`src/rtl/rpn_controller.sv`:
```
// rpn_controller -- keypad-to-stack sequencer for an RPN calculator.
// Turns key tokens (digits, enter, add/sub/mul, clear) into one-cycle
// write/push/pop strobes for an external stack and tracks the entry mode.
//
// Ports:
//   clock, reset                  clock and synchronous active-high reset
//   key_valid/key_ready           token handshake (accept when both high)
//   key_type[2:0], key_digit[3:0] token code and digit value
//   stk_write/stk_push/stk_pop    registered one-cycle stack strobes
//   stk_value[31:0]               data for stk_write (0 when not writing)
//   stk_top/stk_next/stk_count    current stack view
//   stk_error                     stack overflow/underflow flag
//   error                         sticky error, cleared by a clear token
//   busy                          inverse of key_ready
module rpn_controller (
  input  logic        clock,
  input  logic        reset,
  input  logic        key_valid,
  output logic        key_ready,
  input  logic [2:0]  key_type,
  input  logic [3:0]  key_digit,
  output logic        stk_write,
  output logic        stk_push,
  output logic        stk_pop,
  output logic [31:0] stk_value,
  input  logic [31:0] stk_top,
  input  logic [31:0] stk_next,
  input  logic [5:0]  stk_count,
  input  logic        stk_error,
  output logic        error,
  output logic        busy
);

  typedef enum logic [1:0] {S_IDLE, S_LIFT_WR, S_OP_POP, S_OP_WR} state_t;
  typedef enum logic [1:0] {M_REPLACE, M_APPEND, M_LIFT} mode_t;

  state_t      r_state, w_state_next;
  mode_t       r_mode, w_mode_next;
  logic        r_error, w_error_next;
  logic        r_write, w_write_next;
  logic        r_push, w_push_next;
  logic        r_pop, w_pop_next;
  logic [31:0] r_value, w_value_next;
  // Operand held across a multi-cycle command: operator result or LIFT digit.
  logic [31:0] r_hold, w_hold_next;
  // A LIFT digit's push has been issued and its write is still owed.
  logic        r_pend, w_pend_next;
  // A strobe was high last cycle, so stk_error now reflects that operation.
  logic        r_strobe_d;

  logic        w_ready, w_accept, w_exec, w_guard;
  logic        w_is_digit, w_is_enter, w_is_op, w_is_clear;
  logic [31:0] w_op_result, w_append_value;

  assign w_is_digit = (key_type == 3'd0);
  assign w_is_enter = (key_type == 3'd1);
  assign w_is_op    = (key_type == 3'd2) || (key_type == 3'd3) || (key_type == 3'd4);
  assign w_is_clear = (key_type == 3'd5);

  assign w_guard = (key_type[2:1] == 2'b11)
                || (w_is_digit && (key_digit > 4'd9))
                || (w_is_op && (stk_count == 6'd0))
                || ((w_is_enter || (w_is_digit && (r_mode == M_LIFT))) && (stk_count == 6'd63));

  assign w_ready  = (r_state == S_IDLE) && !r_pend;
  assign w_accept = key_valid && w_ready;
  // Token that actually produces stack activity.
  assign w_exec   = w_accept && !w_is_clear && !r_error && !w_guard;

  always_comb begin
    w_op_result = stk_next + stk_top;
    if (key_type == 3'd3)
      w_op_result = stk_next - stk_top;
    else if (key_type == 3'd4)
      w_op_result = stk_next * stk_top;
  end

  assign w_append_value = (stk_top * 32'd10) + {28'd0, key_digit};

  // State register
  always_ff @(posedge clock) begin
    if (reset)
      r_state <= S_IDLE;
    else
      r_state <= w_state_next;
  end

  // Next-state logic
  always_comb begin
    w_state_next = r_state;
    case (r_state)
      S_IDLE: begin
        if (r_pend)
          w_state_next = S_LIFT_WR;
        else if (w_exec && w_is_op)
          w_state_next = S_OP_POP;
      end
      S_OP_POP:  w_state_next = S_OP_WR;
      S_OP_WR:   w_state_next = S_IDLE;
      S_LIFT_WR: w_state_next = S_IDLE;
      default:   w_state_next = S_IDLE;
    endcase
  end

  // Output logic: next values of the registered strobes and control state
  always_comb begin
    w_write_next = 1'b0;
    w_push_next  = 1'b0;
    w_pop_next   = 1'b0;
    w_value_next = 32'd0;
    w_mode_next  = r_mode;
    w_error_next = r_error;
    w_pend_next  = 1'b0;
    w_hold_next  = r_hold;
    if (r_strobe_d && stk_error)
      w_error_next = 1'b1;
    case (r_state)
      S_IDLE: begin
        if (r_pend) begin
          w_write_next = 1'b1;
          w_value_next = r_hold;
        end else if (w_accept) begin
          if (w_is_clear) begin
            w_error_next = 1'b0;
            w_mode_next  = M_REPLACE;
          end else if (!r_error && w_guard) begin
            w_error_next = 1'b1;
          end else if (w_exec) begin
            if (w_is_digit) begin
              case (r_mode)
                M_REPLACE: begin
                  w_write_next = 1'b1;
                  w_value_next = {28'd0, key_digit};
                  w_mode_next  = M_APPEND;
                end
                M_APPEND: begin
                  w_write_next = 1'b1;
                  w_value_next = w_append_value;
                end
                default: begin
                  w_push_next = 1'b1;
                  w_pend_next = 1'b1;
                  w_hold_next = {28'd0, key_digit};
                  w_mode_next = M_APPEND;
                end
              endcase
            end else if (w_is_enter) begin
              w_push_next = 1'b1;
              w_mode_next = M_REPLACE;
            end else begin
              w_pop_next  = 1'b1;
              w_hold_next = w_op_result;
              w_mode_next = M_LIFT;
            end
          end
        end
      end
      S_OP_POP: begin
        w_write_next = 1'b1;
        w_value_next = r_hold;
      end
      default: ;
    endcase
  end

  always_ff @(posedge clock) begin
    if (reset) begin
      r_mode     <= M_REPLACE;
      r_error    <= 1'b0;
      r_write    <= 1'b0;
      r_push     <= 1'b0;
      r_pop      <= 1'b0;
      r_value    <= 32'd0;
      r_hold     <= 32'd0;
      r_pend     <= 1'b0;
      r_strobe_d <= 1'b0;
    end else begin
      r_mode     <= w_mode_next;
      r_error    <= w_error_next;
      r_write    <= w_write_next;
      r_push     <= w_push_next;
      r_pop      <= w_pop_next;
      r_value    <= w_value_next;
      r_hold     <= w_hold_next;
      r_pend     <= w_pend_next;
      r_strobe_d <= r_write || r_push || r_pop;
    end
  end

  assign key_ready = w_ready;
  assign busy      = !w_ready;
  assign stk_write = r_write;
  assign stk_push  = r_push;
  assign stk_pop   = r_pop;
  assign stk_value = r_value;
  assign error     = r_error;

endmodule

```
`config.mk`:
```
export PLATFORM = ihp-sg13g2
export DESIGN_NAME = rpn_controller
export DESIGN_NICKNAME = d
export VERILOG_FILES = /design/src/rtl/rpn_controller.sv
export SDC_FILE = /design/constraint.sdc
export NUM_CORES = 2
export LEC_CHECK = 0
export BUFFER_PORTS_ARGS = -buffer_cell sg13g2_buf_2
export CAP_MARGIN = 15
export CORE_MARGIN = 24
export CORE_UTILIZATION = 30
export DETAILED_ROUTE_END_ITERATION = 10
export HOLD_SLACK_MARGIN = 0.08
export MAX_ROUTING_LAYER = Metal4
export PLACE_DENSITY = 0.5
export SLEW_MARGIN = 10
export SYNTH_ARGS = -nofsm -noshare
export SYNTH_HDL_FRONTEND = slang
export SYNTH_SLANG_ARGS = --single-unit
export TNS_END_PERCENT = 20
```
`constraint.sdc`:
```
create_clock -name clock -period 14.35 [get_ports clock]
set_input_delay 2.87 -clock clock [delete_from_list [all_inputs] [get_ports clock]]
set_output_delay 2.87 -clock clock [all_outputs]
set_load 0.1 [all_outputs]
```
==> flow_summary.ini <==
[timing]
setup-tns-final_ns = 0
slew_headroom_pct = 65.4
grt_setup_unrepaired = no
period_needed_ns = 8.07
holdWs_ns = 0.305
timing.fmax_mhz = 124
hold_violations = 0
fanout_violations = 1
layout_worst_path_cycle_share_pct = 56.2
skew_ns = 0.0171
drv_slew = 0
setup_viol = 0
worstMarginPinSlew_ns = 0.867

[setup_path]
rrSetupSlack_ns = 12.02
required_ns = 14.44
crit_cells = 34
critPathLaunchType = input port
cp_slowest_cell = a221oi_1
cp_common_cell = a21oi_1
path_buf_inv = 8
crit_fanout = 8
worstPathArrival_ns = 8.16
max_stage_delay_ns = 0.31
crit_path_end_kind = flip-flop
r2r-start = r_mode[0]$_SDFFE_PP0P_
cp_top_family = compound AO/OA/AOI/OAI gates
rr_worst_depth = 12
path_class = input port to flip-flop
r2r-end = stk_value[31]$_SDFF_PP0_

[floorplanning]
dieArea_sq_um = 222000
die_w_um = 471
num_rows = 111
core_area_sq_um = 177000
die_h_um = 471
tap_cells = 0
start_util_pct = 30.3
ioPinCount = 119

[global_routing]
grt_max_degree = 17
grt_overflow = 0
antenna_found_initial = 2
grt.total_usage_pct = 11.1
grt_pass1_wl_um = 213000
grt_pass1_vias = 31100

[clock_tree]
cts_buffers = 17
clock_sinks = 74
cts_tree = done
ctsHoldBuffers = 0
clk_pin_slew_worst_paths_ns = 0.03
clockBufferDepth = 2
cts-root-buf = buf_16
insertion_delay_ns = 0.22
cts.repair.resized = 0
htreeDepth = 4
cts_setup_buffers = 0

[place]
placedCellCount = 5134
gp_congestion = 0.611
dp.final_hpwl_um = 123000
portBuffers = 118

[finish]
drive_gt1_share_pct = 2.95
fin_nets = 5234
final_common_cell = nand2_1
n_antenna_cell = 0
area_growth_pct = 0.574
final_cell_mix = nand2_1 (897), xnor2_1 (822), o21ai_1 (508), nor2_1 (473), buf_1 (344)
final_cells = 5157
fin_util_pct = 30.5

[worst_hold_path]
hold_depth = 2
min_to = r_hold[18]$_SDFFE_PP0P_
hold_path_class = flip-flop to flip-flop
hp-start = r_hold[18]$_SDFFE_PP0P_

[run_status]
status = complete, but fails checks
failed_checks = max-fanout violations

[synthesis]
synth_warnings = 1
synthCells = 5051
avgSynthCellArea_sq_um = 10.6
synth_area_leaders = xnor2_1 (22%), nand2_1 (12%), o21ai_1 (8.6%)
synth_top_area_share_pct = 22.2
ys_types = 38
yosysSeqAreaShare_pct = 6.75
synth_area_leader_cell = xnor2_1
ys_ff_latch = 74
synth_area_sq_um = 53700

[route]
vias_per_cell = 6.12
first_pass_iters = 5
drt_wl_total_um = 142000
num_vias = 31600
drtAntennaViolNets = 0
avgRoutedWirePerCell_um = 27.6
drc = 0
drt_iter0_markers = 1548

[pwr]
cellLeakagePower_uw = 7.81
p_per_area_nw_per_um2 = 112
irDropWorstVdd_v = 0.0211

[flow_run]
max_cap_violations = 0
## kinds of logic (layout without fill, tap and decap cells)
kind of cell           Yosys count  in the layout  synth area share [%]
AO/OA/AOI/OAI                 1125           1125                  20.7
multiplexers                    16             16                 0.540
XOR/XNOR                      1093           1093                  29.5
flip-flops                      74             74                  6.75
AND/OR/NAND/NOR               2162           2162                  32.7
buffers and inverters          580            613                  9.85
other                            1             74                0.0135
## tightest hold or removal path, stage by stage (launching register included)
cell,delay [ns]
dfrbpq_1,0.18
a21oi_1,0.07
nor2_1,0.03
## power breakdown
part | total [uW] | internal [uW] | switching, uW
clock network | 254 | 172 | 75.4
logic | 5490 | 2260 | 3230
registers | 314 | 305 | 8.54
total | 6060 | 2740 | 3310
## cell usage after synthesis, drive strengths merged
cell / n
nand3: 90
nand3b: 12
and2: 150
nand2: 901
xor2: 271
inv: 128
and4: 9
or2: 133
a21o: 96
nor2b: 96
and3: 17
a21oi: 328
dfrbpq: 74
xnor2: 822
a22oi: 146
nand4: 61
a221oi: 47
or3: 22
nor2: 473
nor4: 14
nor3: 80
buf: 452
o21ai: 508
tiehi: 1
mux2: 16
nand2b: 101
or4: 3
## registers in the layout, indices dropped and copies added (netlist names)
signal	flops
r_pend	1
r_state	2
r_mode	2
stk_pop	1
r_strobe_d	1
stk_write	1
r_hold	32
stk_value	32
stk_push	1
error	1
## worst max-delay path by stage
stage | from | endpoint | slack, ns
after CTS | stk_top[2] | r_hold[31]$_SDFFE_PP0P_ | 6.37
after global placement | stk_top[2] | r_hold[31]$_SDFFE_PP0P_ | 6.28
after global routing | stk_top[2] | r_hold[31]$_SDFFE_PP0P_ | 5.78
after detailed placement | stk_top[2] | r_hold[31]$_SDFFE_PP0P_ | 6.16
final | stk_top[2] | r_hold[31]$_SDFFE_PP0P_ | 6.28
after floorplan | stk_next[2] | r_hold[31]$_SDFFE_PP0P_ | 7.60
## layout make-up
type,instances,area [sq um]
fill,12600,123000
tie,74,537
timing repair buffer,462,3570
clock inverter,6,32.7
inverter,128,699
clock buffer,17,771
multi-input combinational,4396,44800
sequential,74,3630
## routing by layer
metal,up-vias,part of all wire [%],global-route usage (%),wire length [um]
Metal3,515,49,14.6,70300
Metal5,-,0,-,0
Metal1,16600,-,-,-
Metal4,0,2.5,0.0428,3600
Metal2,14400,48,17.7,68400
## through the flow
step	setup WS, ns	area, sq um	total power (uW)
floorplan	7.60	54300	4910
finish	6.28	54100	6060
CTS	6.37	54100	6100
detailed placement	6.16	53200	5820
global route	5.78	54100	6710
global placement	6.28	53200	5790
Power figures use the tool's default switching activity.
